<file path="src/rtl/rram_imc_seq.sv">
`default_nettype none
// ============================================================================
// rram_imc_seq : bus-programmable READ / MAC / SET / RESET sequencer for the
//                RRAM in-memory-compute macro.
// Revision     : 1.0
// ============================================================================
module rram_imc_seq #(
  parameter int ROWS      = 16,
  parameter int COLS      = 16,
  parameter int ADC_BITS  = 3,
  parameter int ACC_W     = 8,
  parameter int PRE_CYC   = 4,
  parameter int SENSE_CYC = 2,
  parameter int PULSE_CYC = 8
) (
  input  logic                clk,
  input  logic                rst,
  input  logic                wbs_stb_i,
  input  logic                wbs_we_i,
  input  logic [31:0]         wishbone_address_bus,
  input  logic [31:0]         wishbone_data_in,
  output logic [31:0]         wishbone_data_out,
  output logic                wbs_ack_o,
  input  logic                enable_IM,
  input  logic [COLS-1:0]     CSA,
  input  logic [ADC_BITS-1:0] adc_in,
  output logic [ROWS-1:0]     wl_en,
  output logic [COLS-1:0]     bl_sel,
  output logic                sl_sel,
  output logic                pre_en,
  output logic                csa_en,
  output logic                adc_sample,
  output logic                busy
);

  localparam int CNT_MAX_PS = (PRE_CYC > SENSE_CYC) ? PRE_CYC : SENSE_CYC;
  localparam int CNT_MAX    = (PULSE_CYC > CNT_MAX_PS) ? PULSE_CYC : CNT_MAX_PS;
  localparam int CNT_W      = $clog2(CNT_MAX + 1);
  localparam int COL_W      = (COLS > 1) ? $clog2(COLS) : 1;

  localparam logic [1:0] MODE_READ  = 2'b00;
  localparam logic [1:0] MODE_MAC   = 2'b01;
  localparam logic [1:0] REG_CTRL   = 2'd0;
  localparam logic [1:0] REG_ROW    = 2'd1;
  localparam logic [1:0] REG_COL    = 2'd2;
  localparam logic [1:0] REG_RESULT = 2'd3;

  typedef enum logic [2:0] {
    ST_IDLE  = 3'd0,
    ST_PRE   = 3'd1,
    ST_SENSE = 3'd2,
    ST_NEXT  = 3'd3,
    ST_PULSE = 3'd4,
    ST_DONE  = 3'd5
  } state_e;

  state_e           state_q, state_d;
  logic [CNT_W-1:0] cnt_q, cnt_d;
  logic [COL_W-1:0] col_q, col_d;
  logic [ACC_W-1:0] acc_q, acc_d;
  logic [COLS-1:0]  csa_q, csa_d;
  logic [1:0]       mode_q;
  logic [ROWS-1:0]  row_mask_q;
  logic [COLS-1:0]  col_mask_q;
  logic             done_q, err_q, ack_q;
  logic [31:0]      rdata_q;

  logic             w_xfer, w_wr, w_idle, w_start_req, w_start_ok;
  logic [1:0]       w_sel, w_start_mode;
  logic             w_pre_last, w_sense_last, w_pulse_last, w_col_last;
  logic [COLS-1:0]  w_col_onehot;
  logic [ACC_W:0]   w_sum;
  logic [ACC_W-1:0] w_acc_sat;
  logic [31:0]      w_rdata;
  logic             w_unused_bits;

  // A strobe seen during the ack cycle belongs to the transfer being acked.
  assign w_xfer       = wbs_stb_i & ~ack_q;
  assign w_wr         = w_xfer & wbs_we_i;
  assign w_sel        = wishbone_address_bus[3:2];
  assign w_idle       = (state_q == ST_IDLE);
  assign w_start_req  = w_wr & (w_sel == REG_CTRL) & wishbone_data_in[0] & w_idle;
  assign w_start_ok   = w_start_req & enable_IM & (|row_mask_q);
  assign w_start_mode = wishbone_data_in[2:1];
  assign w_unused_bits = ^{wishbone_address_bus[31:4], wishbone_address_bus[1:0], wishbone_data_in};

  assign w_pre_last   = (cnt_q == CNT_W'(PRE_CYC - 1));
  assign w_sense_last = (cnt_q == CNT_W'(SENSE_CYC - 1));
  assign w_pulse_last = (cnt_q == CNT_W'(PULSE_CYC - 1));
  assign w_col_last   = (col_q == COL_W'(COLS - 1));
  assign w_col_onehot = COLS'(1) << col_q;

  assign w_sum     = {1'b0, acc_q} + (ACC_W + 1)'(adc_in);
  assign w_acc_sat = w_sum[ACC_W] ? '1 : w_sum[ACC_W-1:0];

  assign busy              = ~w_idle;
  assign wbs_ack_o         = ack_q;
  assign wishbone_data_out = rdata_q;

  always_comb begin
    w_rdata = '0;
    case (w_sel)
      REG_CTRL:   w_rdata = {26'd0, err_q, done_q, busy, mode_q, 1'b0};
      REG_ROW:    w_rdata = 32'(row_mask_q);
      REG_COL:    w_rdata = 32'(col_mask_q);
      REG_RESULT: w_rdata = (mode_q == MODE_MAC) ? 32'(acc_q) : 32'(csa_q);
      default:    w_rdata = '0;
    endcase
  end

  always_comb begin
    state_d    = state_q;
    cnt_d      = cnt_q;
    col_d      = col_q;
    acc_d      = acc_q;
    csa_d      = csa_q;
    wl_en      = '0;
    bl_sel     = '0;
    sl_sel     = 1'b0;
    pre_en     = 1'b0;
    csa_en     = 1'b0;
    adc_sample = 1'b0;
    unique case (state_q)
      ST_IDLE: begin
        if (w_start_ok) begin
          cnt_d = '0;
          col_d = '0;
          if (w_start_mode == MODE_READ) begin
            state_d = ST_PRE;
          end else if (w_start_mode == MODE_MAC) begin
            state_d = ST_NEXT;
            acc_d   = '0;
          end else begin
            state_d = ST_PULSE;
          end
        end
      end
      ST_PRE: begin
        pre_en = 1'b1;
        if (w_pre_last) begin
          cnt_d   = '0;
          state_d = ST_SENSE;
        end else begin
          cnt_d = cnt_q + CNT_W'(1);
        end
      end
      ST_SENSE: begin
        wl_en      = row_mask_q;
        csa_en     = 1'b1;
        bl_sel     = (mode_q == MODE_MAC) ? w_col_onehot : '1;
        adc_sample = (mode_q == MODE_MAC) & w_sense_last;
        if (w_sense_last) begin
          cnt_d = '0;
          if (mode_q == MODE_MAC) begin
            acc_d = w_acc_sat;
            if (w_col_last) begin
              state_d = ST_DONE;
            end else begin
              col_d   = col_q + COL_W'(1);
              state_d = ST_NEXT;
            end
          end else begin
            csa_d   = CSA;
            state_d = ST_DONE;
          end
        end else begin
          cnt_d = cnt_q + CNT_W'(1);
        end
      end
      ST_NEXT: begin
        if (col_mask_q[col_q]) begin
          cnt_d   = '0;
          state_d = ST_PRE;
        end else if (w_col_last) begin
          state_d = ST_DONE;
        end else begin
          col_d = col_q + COL_W'(1);
        end
      end
      ST_PULSE: begin
        wl_en  = row_mask_q;
        bl_sel = col_mask_q;
        sl_sel = mode_q[0];
        if (w_pulse_last) begin
          cnt_d   = '0;
          state_d = ST_DONE;
        end else begin
          cnt_d = cnt_q + CNT_W'(1);
        end
      end
      ST_DONE: state_d = ST_IDLE;
      default: state_d = ST_IDLE;
    endcase
    // Abort wins over everything, including a capture due on this edge.
    if (!w_idle && !enable_IM) begin
      state_d = ST_IDLE;
      cnt_d   = '0;
      acc_d   = acc_q;
      csa_d   = csa_q;
    end
  end

  always_ff @(posedge clk) begin
    if (rst) begin
      state_q    <= ST_IDLE;
      cnt_q      <= '0;
      col_q      <= '0;
      acc_q      <= '0;
      csa_q      <= '0;
      mode_q     <= MODE_READ;
      row_mask_q <= '0;
      col_mask_q <= '0;
      done_q     <= 1'b0;
      err_q      <= 1'b0;
      ack_q      <= 1'b0;
      rdata_q    <= '0;
    end else begin
      state_q <= state_d;
      cnt_q   <= cnt_d;
      col_q   <= col_d;
      acc_q   <= acc_d;
      csa_q   <= csa_d;
      ack_q   <= w_xfer;
      if (w_xfer) rdata_q <= w_rdata;
      if (w_wr && w_idle) begin
        case (w_sel)
          REG_CTRL: mode_q     <= wishbone_data_in[2:1];
          REG_ROW:  row_mask_q <= wishbone_data_in[ROWS-1:0];
          REG_COL:  col_mask_q <= wishbone_data_in[COLS-1:0];
          default:  ;
        endcase
      end
      if (w_start_req) begin
        done_q <= 1'b0;
        err_q  <= ~(enable_IM & (|row_mask_q));
      end else begin
        if (state_q == ST_DONE && enable_IM) done_q <= 1'b1;
        if (!w_idle && !enable_IM) err_q <= 1'b1;
      end
    end
  end

endmodule
`default_nettype wire

</file>
<file path="config.mk">
export PLATFORM = asap7
export DESIGN_NAME = rram_imc_seq
export DESIGN_NICKNAME = d
export VERILOG_FILES = /design/src/rtl/rram_imc_seq.sv
export SDC_FILE = /design/constraint.sdc
export NUM_CORES = 1
export LEC_CHECK = 0
export BUFFER_PORTS_ARGS = -buffer_cell BUFx4_ASAP7_75t_R
export CAP_MARGIN = 20
export CELL_PAD_IN_SITES_DETAIL_PLACEMENT = 0
export CELL_PAD_IN_SITES_GLOBAL_PLACEMENT = 2
export CORE_AREA = 1.5 1.5 16.1 16.3
export CORNER = TC
export CTS_CLUSTER_DIAMETER = 5
export DETAILED_ROUTE_END_ITERATION = 6
export DIE_AREA = 0 0 17.6 17.8
export PLACE_DENSITY = 0.88
export REMOVE_ABC_BUFFERS = 1
export SLEW_MARGIN = 20
export SYNTH_ARGS = -nofsm -noshare
export SYNTH_HDL_FRONTEND = slang
export SYNTH_SLANG_ARGS = --single-unit
</file>
<file path="constraint.sdc">
# times in ps, capacitances in fF
create_clock -name clk -period 507 [get_ports clk]
set_clock_uncertainty 15 [all_clocks]
set_input_delay 101.4 -clock clk [delete_from_list [all_inputs] [get_ports clk]]
set_output_delay 101.4 -clock clk [all_outputs]
set_load 2 [all_outputs]
</file>
# Word-level counts from Yosys, hierarchy flattened
# Index checks and enable logic that the tools add are counted.
[op_classes]
addsub = 3
n_lt_le_gt_ge = 1
eq_ne = 24
shift = 1
n_mux = 42
n_bitwise = 14
reduce_logical = 24
[ops]
columns = ["op", "n"]
rows = [
  ["32-bit case mux with 4 select lines", 1],
  ["16-bit 2-to-1 mux", 3],
  ["8-bit 2-to-1 mux", 6],
  ["4-bit 2-to-1 mux", 9],
  ["16-bit case mux with 2 select lines", 1],
  ["3-bit 2-to-1 mux", 10],
  ["4-bit case mux with 5 select lines", 1],
  ["8-bit case mux with 2 select lines", 1],
  ["16-bit OR reduction", 1],
  ["1-bit by 4-bit << shifter with 16-bit output (first input constant)", 1],
  ["3-bit case mux with 5 select lines", 1],
  ["2-bit inequality test (second input constant)", 7],
  ["4-bit case mux with 3 select lines", 1],
  ["5-bit AND reduction", 2],
  ["8-bit by 3-bit adder with 9-bit output", 1],
  ["1-bit AND", 9],
  ["4-bit by 1-bit adder with 4-bit output (second input constant)", 2],
  ["1-bit 2-to-1 mux", 7],
  ["7-bit AND reduction", 1],
  ["2-bit by 1-bit equality test with 1-bit output (second input constant)", 3],
  ["3-bit by 2-bit equality test with 1-bit output (second input constant)", 2],
  ["3-bit equality test (second input constant)", 2],
  ["2-bit AND reduction", 3],
  ["2-bit OR reduction", 3],
  ["other kinds (20)", 31],
]
[word_totals]
regBits = 104
inputBits = 88
wordCells = 121

# Longest topological paths before layout
# Gate-level depths: netlist (run 1).
[logic_depth]
word_depth = 10
depth_mapped = 9
mapped_depth_nobuf = 8

# Least setup slack after synthesis (run 1)
# Ideal clock, no wire load.
[synth_path]
kind = "register -> output"
startpoint = "register state_q[1]"
endpoint = "output wl_en[10]"
arrival_time_ps = 288.2
setup_slack_ps = 102.4
path_stages_with_launch = 8
n_path_buf = 3
cell_sequence = "DFFHQNx1 INVx2 AND3x1 BUFx2 BUFx2 NOR2x1 BUFx2 NOR2x1"
[synth_between]
elab_chain_cells = 3
word_cells_on_any_way = 4
[synth_lines]
columns = ["item", "line", "rtl"]
rows = [
  ["start, declared", "57", "state_e state_q, state_d;"],
  ["start signal, assigned", "218", "state_q <= state_d;"],
  ["3-bit equality test or 3-bit by 2-bit equality test with 1-bit output (tied branches)", "123", "unique case (state_q)"],
  ["2-bit OR reduction (no line) *", "-", ""],
  ["16-bit 2-to-1 mux *", "123", ""],
  ["end, declared", "27", "output logic [ROWS-1:0] wl_en,"],
]
# Every way passes the cells marked *; elsewhere a longest branch is shown, timed or not.

# Final worst setup path (run 1)
[layout_path]
startpoint = "register state_q[0]"
endpoint = "output wl_en[5]"
# Same word-level chain as after synthesis.

==> results.tsv, run 1 <==
stage	metric	value	unit
clock_network	clock-pin slew on the worst setup and hold paths	31	ps
clock_network	CTS root buffer	BUFx4_ASAP7_75t_R	
clock_network	H-tree depth reported by CTS	3	
floorplan	Total Die Area	313	µm²
clock_network	CTS Buffer Depth	2	
floorplan	placement row count	54	
worst_setup_path	Setup CP Type	register to output pin	
layout	final layout net count	767	
yosys	netlist area before placement	75.2	µm²
worst_setup_path	r2r startpoint	mode_q[0]$_SDFFE_PP0P_	
worst_hold_path	worst min-delay path startpoint	wishbone_data_out[0]$_SDFFE_PP0P_	
global_route	GR Overflow Total	0	
place	number of buffer cells added on primary ports	95	
worst_setup_path	arrival time at the worst endpoint	372	ps
floorplan	initial core utilization	0.354	
timing	headroom to the max-slew limit	0.587	
detailed_routing	total via count after detailed routing	6015	
power_and_ir_drop	power per standard cell area	6640	nW/µm²
detailed_routing	remaining number of nets flagged by the antenna check after routing	0	
yosys	Synth Flop Type	DFFHQNx1_ASAP7_75t_R	
yosys	number of storage elements in the synthesis netlist	88	
worst_setup_path	crit path cell chain	AND2x2 -> AND2x2 -> NOR2x1 -> BUFx3 -> NOR2x1 -> BUFx4	
clock_network	number of setup buffers added after CTS	0	
clock_network	clock tree from TritonCTS	done	
worst_setup_path	delay contributed by the slowest stage of the critical path	87	ps
timing	period utilization	0.964	
yosys	sequential element share of the synthesized area	0.341	
detailed_routing	count of TritonRoute iterations in the first routing pass	5	
place	dpl hpwl	1440	µm
timing	FMAX	2.05	GHz
worst_setup_path	Max Fanout on Critical Path	20	
timing	max-slew violations	0	
worst_setup_path	launch point of the worst path	state_q[0]$_SDFFE_PP0P_	
timing	slew of the pin with the lowest slew margin	132	ps
floorplan	Chip Height	17.8	µm
layout	Layout Area Growth over Synthesis	15.9	%
timing	Hold Vio Cnt, Final	0	
global_route	global-route wire length before repair	2910	µm
detailed_routing	top routing layer in use	M5	
detailed_routing	# DRC	0	
power_and_ir_drop	static leakage	0.0835	µW
clock_network	Post-CTS Hold Fix Bufs	0	
clock_network	clock sinks	88	
detailed_routing	Routed Wire Length	1940	µm
place	final weighted congestion in routability-driven placement	0.546	
detailed_routing	routed length on M2	765	µm
yosys	post-synth top area cell	DFFHQNx1_ASAP7_75t_R	
worst_setup_path	Critical Path Source Type	register	
worst_hold_path	Worst Hold Class	register to register	
yosys	proportion of netlist area held by the largest area contributor	0.341	
floorplan	area of the placeable core	213	µm²
layout	filler instances	1096	
yosys	library cell with the highest instance count after synthesis	DFFHQNx1_ASAP7_75t_R	
global_route	global-route usage over all layers	0.0733	
layout	Inserted Diodes	0	
clock_network	clock buffers created by TritonCTS	9	
detailed_routing	M4 layer wire length in the routed design	214	µm
yosys	fraction of registers with async set or reset after synthesis	0	
detailed_routing	DRT iter0 DRCs	154	
detailed_routing	sum of M3 wire segment lengths after detailed routing	906	µm
clock_network	clock latency at the later pin of the worst-skew pair	69	ps
worst_setup_path	Critical Path Slowest Stage Cell	DFFHQNx1_ASAP7_75t_R	
outcome	result of the run	finished, final reports clean	
timing	final critical delay including setup and external delays	489	ps
yosys	Post-Syn Instances	606	
floorplan	chip width	17.6	µm
layout	final core occ	0.410	
yosys	number of distinct library cells after synthesis	40	
global_route	via count of the first global-routing pass	5333	
timing	final sum of negative setup slack	0	ps
timing	setup repair after global routing missed its margin	false	
worst_setup_path	kind of capture point of the worst setup path	output pin	
worst_setup_path	data required time at the worst endpoint	391	ps
flow_run	MaxCap Viol Count	0	
yosys	top area cells in the synthesized netlist	DFFHQNx1_ASAP7_75t_R 34%, OA211x2_ASAP7_75t_R 9.9%, NAND2x1_ASAP7_75t_R 8.3%, BUFx2_ASAP7_75t_R 5.1%, AO21x1_ASAP7_75t_R 3.7%	
yosys	mean instance size in the synthesized netlist	0.124	µm²
yosys	number of warning messages in the yosys log	1	
detailed_routing	number of vias per cell	7.60	
layout	share of cells above drive strength 1	0.398	
timing	number of setup violations in the final report	0	
power_and_ir_drop	worst vdd rail ir drop	1.59	mV
floorplan	number of top-level pins	158	
global_route	maximum number of pins on one net before global-route repair	48	
detailed_routing	Routed WL per cell	2.45	µm
yosys	Commonest cells post-synth	88 x DFFHQNx1_ASAP7_75t_R, 71 x NAND2x1_ASAP7_75t_R, 64 x OA211x2_ASAP7_75t_R	
## flip-flops by register name, indices dropped and copies added (netlist names), 2 cells and up
register           flops
acc_q                  8
cnt_q                  4
col_mask_q            16
col_q                  4
csa_q                 16
mode_q                 2
row_mask_q            16
state_q                3
wishbone_data_out     16
## critical path: cells and delay by family (launching register included)
kind	cells	cell delay, ps
AND/OR/NAND/NOR	4	134
flip-flops	1	87
buffers and inverters	2	75
## final cells by class
| type | count | area [µm²] | share of cell area |
|---|---|---|---|
| inverter | 61 | 2.70 | 0.0309 |
| timing repair buffer | 104 | 10.5 | 0.121 |
| sequential | 88 | 25.7 | 0.294 |
| tie | 16 | 0.700 | 0.00803 |
| multi-input combinational | 398 | 42.4 | 0.486 |
| clock inverter | 6 | 0.919 | 0.0105 |
| tap | 108 | 3.15 | 0.0361 |
| clock buffer | 10 | 1.12 | 0.0129 |
## routing by layer
metal | GRT usage | vias up
M2 | 0.173 | 3266
M5 | 0.0171 | 0
M3 | 0.139 | 425
M6 | 0 | 0
M4 | 0.0296 | 63
M1 | - | 2261
M7 | 0 | -
## cells by family after synthesis
logic type,Yosys count,synth area share
simple gates,201,0.246
fa+ha+maj,1,0.00271
buf+inv,119,0.0953
other cells,1,0.000581
xor+xnor,3,0.00639
compound gates,193,0.308
flops,88,0.341
## through the flow
step	instance area [µm²]	hold slack (ps)	total power, µW	cells	worst slack [ps]
floorplan	71.4	40.7	392	563	98.9
global placement	85.1	43.7	451	775	87.1
detailed placement	85.1	43.3	453	775	88.7
CTS	87.2	43.4	580	791	6.28
global route	87.2	44.3	595	791	5.68
finish	87.2	42.8	579	791	18.2
## power breakdown
group / switching [µW] / total [µW] / leakage, µW / internal (µW)
Clock: 84.4 / 134 / 0.00232 / 49.3
Combinational: 105 / 200 / 0.0617 / 95.6
Sequential: 16.8 / 245 / 0.0195 / 228
## cell usage in the layout (no fill, tap or decap), drive strengths merged
master,Yosys,routed
DFFHQN,88,88
AND5,3,3
NOR2,30,30
BUF,58,114
OA21,26,26
NAND2,71,71
AOI211,5,5
OA22,4,4
OR5,3,3
CKINVDC,0,1
OR4,6,6
NOR3,1,1
OA222,8,8
FA,1,1
OA211,64,64
XNOR2,3,3
AO22,2,2
AO31,3,3
NAND3,2,2
TIELO,1,16
OR2,7,7
AO21,32,32
AO32,5,5
AND3,31,31
OR3,14,14
AOI221,2,2
INV,61,66
AO222,1,1
AO221,17,17
AND2,28,28
AOI21,13,13
OAI21,11,11
AND4,5,5
## final timing paths
kind	depth (start not counted)	endpoint	slack (ps)
setup / recovery	6	wl_en[5]	18
hold / removal	1	wishbone_data_out[0]$_SDFFE_PP0P_	43
setup reg to reg	7	col_q[2]$_SDFFE_PP0P_	97
hold reg to reg	1	wishbone_data_out[0]$_SDFFE_PP0P_	43
## timing repair
item                                    4_1_cts  5_1_grt
endpoints found under the hold margin         0        0
endpoints found under the setup margin        0       16
gates resized for setup                       0        2
Note: power is estimated with default switching activity, not from simulation.
==> inputs of run 2 (changes only) <==
- ABC_AREA: default -> 1
- CELL_PAD_IN_SITES_DETAIL_PLACEMENT: 0 -> default
- CELL_PAD_IN_SITES_GLOBAL_PLACEMENT: 2 -> default
- CORE_AREA: 1.5 1.5 16.1 16.3 -> 1.5 1.5 13.3 13.5
- DIE_AREA: 0 0 17.6 17.8 -> 0 0 14.8 15
- PLACE_DENSITY: 0.88 -> 0.89
==> run 2 against run 1 <==
Cell area rose by 6.3%. Synthesized area up 7.2%. Largest cell class unchanged. Global-route usage is 2.3 points higher. Count of clock-buffer cells in the layout is 4 higher. Sequential cell count unchanged. Utilization grew 25 points. Register-to-register slack gained 28 ps. Total power is 4.3% higher. Combinational power increased by 8%. Die area down 29%.
==> results.tsv, run 2 <==
stage	metric	value	unit	change
floorplan	initial core utilization	0.577		was 0.354
yosys	number of warning messages in the yosys log	1		unchanged
power_and_ir_drop	static leakage	0.0873	µW	was 0.0835 µW
clock_network	number of setup buffers added after CTS	0		unchanged
flow_run	MaxCap Viol Count	0		unchanged
power_and_ir_drop	worst vdd rail ir drop	2.40	mV	was 1.59 mV
yosys	number of storage elements in the synthesis netlist	88		unchanged
floorplan	area of the placeable core	140	µm²	was 213 µm²
global_route	global-route wire length before repair	2770	µm	was 2910 µm
worst_setup_path	crit path cell chain	INVx1 -> NOR2x1 -> AND3x1 -> AO221x1 -> BUFx4		was AND2x2 -> AND2x2 -> NOR2x1 -> BUFx3 -> NOR2x1 -> BUFx4
yosys	synthesized-area fraction occupied by ao, oa, aoi and oai cells	0.312		was 0.308
clock_network	CTS root buffer	BUFx4_ASAP7_75t_R		unchanged
layout	share of cells above drive strength 1	0.304		was 0.398
timing	slew of the pin with the lowest slew margin	144	ps	was 132 ps
yosys	main combinational cell family by area after synthesis	compound AO/OA/AOI/OAI gates		unchanged
detailed_routing	sum of M3 wire segment lengths after detailed routing	892	µm	was 906 µm
global_route	GR Overflow Total	0		unchanged
worst_hold_path	Worst Hold Class	primary input to register		was register to register
floorplan	chip width	14.8	µm	was 17.6 µm
detailed_routing	Routed WL per cell	2.05	µm	was 2.45 µm
timing	number of setup violations in the final report	0		unchanged
clock_network	clock tree from TritonCTS	done		unchanged
layout	Inserted Diodes	0		unchanged
floorplan	number of top-level pins	158		unchanged
timing	FMAX	2.03	GHz	was 2.05 GHz
yosys	Post-Syn Instances	687		was 606
detailed_routing	M4 layer wire length in the routed design	202	µm	was 214 µm
floorplan	Total Die Area	222	µm²	was 313 µm²
layout	Layout Area Growth over Synthesis	14.9	%	was 15.9%
timing	final sum of negative setup slack	0	ps	unchanged
detailed_routing	remaining number of nets flagged by the antenna check after routing	0		unchanged
layout	final layout net count	857		was 767
yosys	xor and xnor fraction of the mapped netlist area	0.0139		was 0.00639
layout	filler instances	726		was 1096
detailed_routing	# DRC	0		unchanged
detailed_routing	count of TritonRoute iterations in the first routing pass	4		was 5
detailed_routing	number of vias per cell	7.29		was 7.60
yosys	fraction of the mapped netlist area in simple logic gates	0.240		was 0.246
clock_network	Gates resized, CTS repair	0		unchanged
detailed_routing	routed length on M2	600	µm	was 765 µm
timing	final critical delay including setup and external delays	492	ps	was 489 ps
yosys	fraction of registers with async set or reset after synthesis	0		unchanged
worst_setup_path	Critical Path Source Type	register		unchanged
clock_network	H-tree depth reported by CTS	3		unchanged
yosys	adder and majority cell fraction of the synthesized area	0.00253		was 0.00271
yosys	proportion of netlist area held by the largest area contributor	0.318		was 0.341
place	dpl hpwl	1410	µm	was 1440 µm
global_route	maximum number of pins on one net before global-route repair	33		was 48
yosys	Commonest cells post-synth	116 x INVx1_ASAP7_75t_R, 91 x NAND2x1_ASAP7_75t_R, 88 x DFFHQNx1_ASAP7_75t_R		was 88 x DFFHQNx1_ASAP7_75t_R, 71 x NAND2x1_ASAP7_75t_R, 64 x OA211x2_ASAP7_75t_R
yosys	Synth Flop Type	DFFHQNx1_ASAP7_75t_R		unchanged
place	number of buffer cells added on primary ports	95		unchanged
clock_network	Post-CTS Hold Fix Bufs	0		unchanged
timing	max-slew violations	0		unchanged
worst_setup_path	Critical Path Slowest Stage Cell	DFFHQNx1_ASAP7_75t_R		unchanged
yosys	number of distinct library cells after synthesis	34		was 40
clock_network	clock sinks	88		unchanged
worst_setup_path	Max Fanout on Critical Path	16		was 20
outcome	result of the run	finished, final reports clean		unchanged
clock_network	clock latency at the later pin of the worst-skew pair	67	ps	was 69 ps
worst_setup_path	family of cells with the greatest summed delay on the critical path	simple AND/OR/NAND/NOR gates		unchanged
timing	setup repair after global routing missed its margin	false		unchanged
clock_network	clock buffers created by TritonCTS	9		unchanged
detailed_routing	total via count after detailed routing	6273		was 6015
clock_network	clock-pin slew on the worst setup and hold paths	28	ps	was 31 ps
detailed_routing	Routed Wire Length	1760	µm	was 1940 µm
global_route	via count of the first global-routing pass	5781		was 5333
timing	headroom to the max-slew limit	0.551		was 0.587
worst_setup_path	data required time at the worst endpoint	391	ps	about the same
worst_setup_path	Setup CP Type	register to output pin		unchanged
yosys	library cell with the highest instance count after synthesis	INVx1_ASAP7_75t_R		was DFFHQNx1_ASAP7_75t_R
layout	most common cell after layout, fill and taps aside	INVx1_ASAP7_75t_R		was BUFx4_ASAP7_75t_R
yosys	post-synth top area cell	DFFHQNx1_ASAP7_75t_R		unchanged
yosys	top area cells in the synthesized netlist	DFFHQNx1_ASAP7_75t_R 32%, NAND2x1_ASAP7_75t_R 9.9%, AOI21x1_ASAP7_75t_R 7.2%, OA211x2_ASAP7_75t_R 6.4%, INVx1_ASAP7_75t_R 6.3%		was DFFHQNx1_ASAP7_75t_R 34%, OA211x2_ASAP7_75t_R 9.9%, NAND2x1_ASAP7_75t_R 8.3%, BUFx2_ASAP7_75t_R 5.1%, AO21x1_ASAP7_75t_R 3.7%
worst_setup_path	register-to-register setup slack	125	ps	was 97 ps
power_and_ir_drop	power per standard cell area	6510	nW/µm²	was 6640 nW/µm²
global_route	global-route usage over all layers	0.0959		was 0.0733
timing	period utilization	0.971		was 0.964
layout	top library cells by usage in the layout, fill and taps aside	116 x INVx1_ASAP7_75t_R, 104 x BUFx4_ASAP7_75t_R, 91 x NAND2x1_ASAP7_75t_R		was 104 x BUFx4_ASAP7_75t_R, 87 x DFFHQNx1_ASAP7_75t_R, 71 x NAND2x1_ASAP7_75t_R
timing	Hold Vio Cnt, Final	0		unchanged
yosys	sequential element share of the synthesized area	0.318		was 0.341
place	worst slack, placed	85.5	ps	was 88.7 ps
worst_setup_path	arrival time at the worst endpoint	376	ps	was 372 ps
yosys	netlist area before placement	80.6	µm²	was 75.2 µm²
worst_setup_path	worst path buffer plus inverter count	2		unchanged
clock_network	CTS Buffer Depth	2		unchanged
floorplan	Chip Height	15	µm	was 17.8 µm
yosys	mean instance size in the synthesized netlist	0.117	µm²	was 0.124 µm²
place	final weighted congestion in routability-driven placement	0.590		was 0.546
worst_setup_path	delay contributed by the slowest stage of the critical path	83	ps	was 87 ps
detailed_routing	DRT iter0 DRCs	141		was 154
timing	post-route worst setup slack	14.7	ps	was 18.2 ps
floorplan	placement row count	44		was 54
worst_setup_path	kind of capture point of the worst setup path	output pin		unchanged
## run 2: worst paths after layout
path / cells past startpoint / from / end
worst max register to register: 10 / state_q[1]$_SDFFE_PP0P_ / acc_q[5]$_SDFFE_PP0P_
worst min-delay path: 2 / CSA[8] / csa_q[8]$_SDFFE_PP0P_
worst max-delay path: 5 / state_q[2]$_SDFFE_PP0P_ / bl_sel[7]
worst min register to register: 1 / col_q[3]$_SDFFE_PP0P_ / col_q[3]$_SDFFE_PP0P_
## run 2: area by class of cell
cell class                 count  area, µm²  area share
tap                           88       2.57      0.0277
clock buffer                  14       1.95      0.0211
multi-input combinational    430       45.8       0.495
inverter                     119       5.28      0.0570
tie                           16      0.700     0.00755
clock inverter                 2      0.175     0.00189
timing repair buffer         104       10.5       0.113
sequential                    88       25.7       0.277
## run 2: per-layer routing
| metal | up-vias | part of all wire | track usage |
|---|---|---|---|
| M7 | - | 0 | 0 |
| M1 | 2412 | - | - |
| M5 | 0 | 0.037 | 0.0287 |
| M4 | 75 | 0.11 | 0.0231 |
| M6 | 0 | 0 | 0 |
| M2 | 3309 | 0.34 | 0.210 |
| M3 | 477 | 0.51 | 0.201 |
## run 2: through the flow
step / hold slack, ps / utilization / cells / cell area (µm²) / total power (µW)
5_1_grt: 43.1 / 0.663 / 861 / 92.7 / 619
3_5_place_dp: 49.2 / 0.647 / 845 / 90.5 / 464
4_1_cts: 46.8 / 0.663 / 861 / 92.7 / 603
3_3_place_gp: 48.6 / 0.647 / 845 / 90.5 / 461
2_1_floorplan: 42.8 / - / 653 / 77.5 / 403
6_report: 46.6 / 0.663 / 861 / 92.7 / 603
## run 2: power by group
group,switching [µW],internal (µW),leakage (µW)
clock,71.5,75.5,0.00281
sequential,12.1,228,0.0194
combinational,129,87.1,0.0651
## run 2: cell families (layout without fill, tap and decap cells)
group / after synthesis / in the layout
AND/OR/NAND/NOR: 203 / 203
other: 1 / 16
adder cells (fa/ha/maj): 1 / 1
AO/OA/AOI/OAI: 219 / 219
flip-flops: 88 / 88
XOR/XNOR: 7 / 7
buffers and inverters: 168 / 239
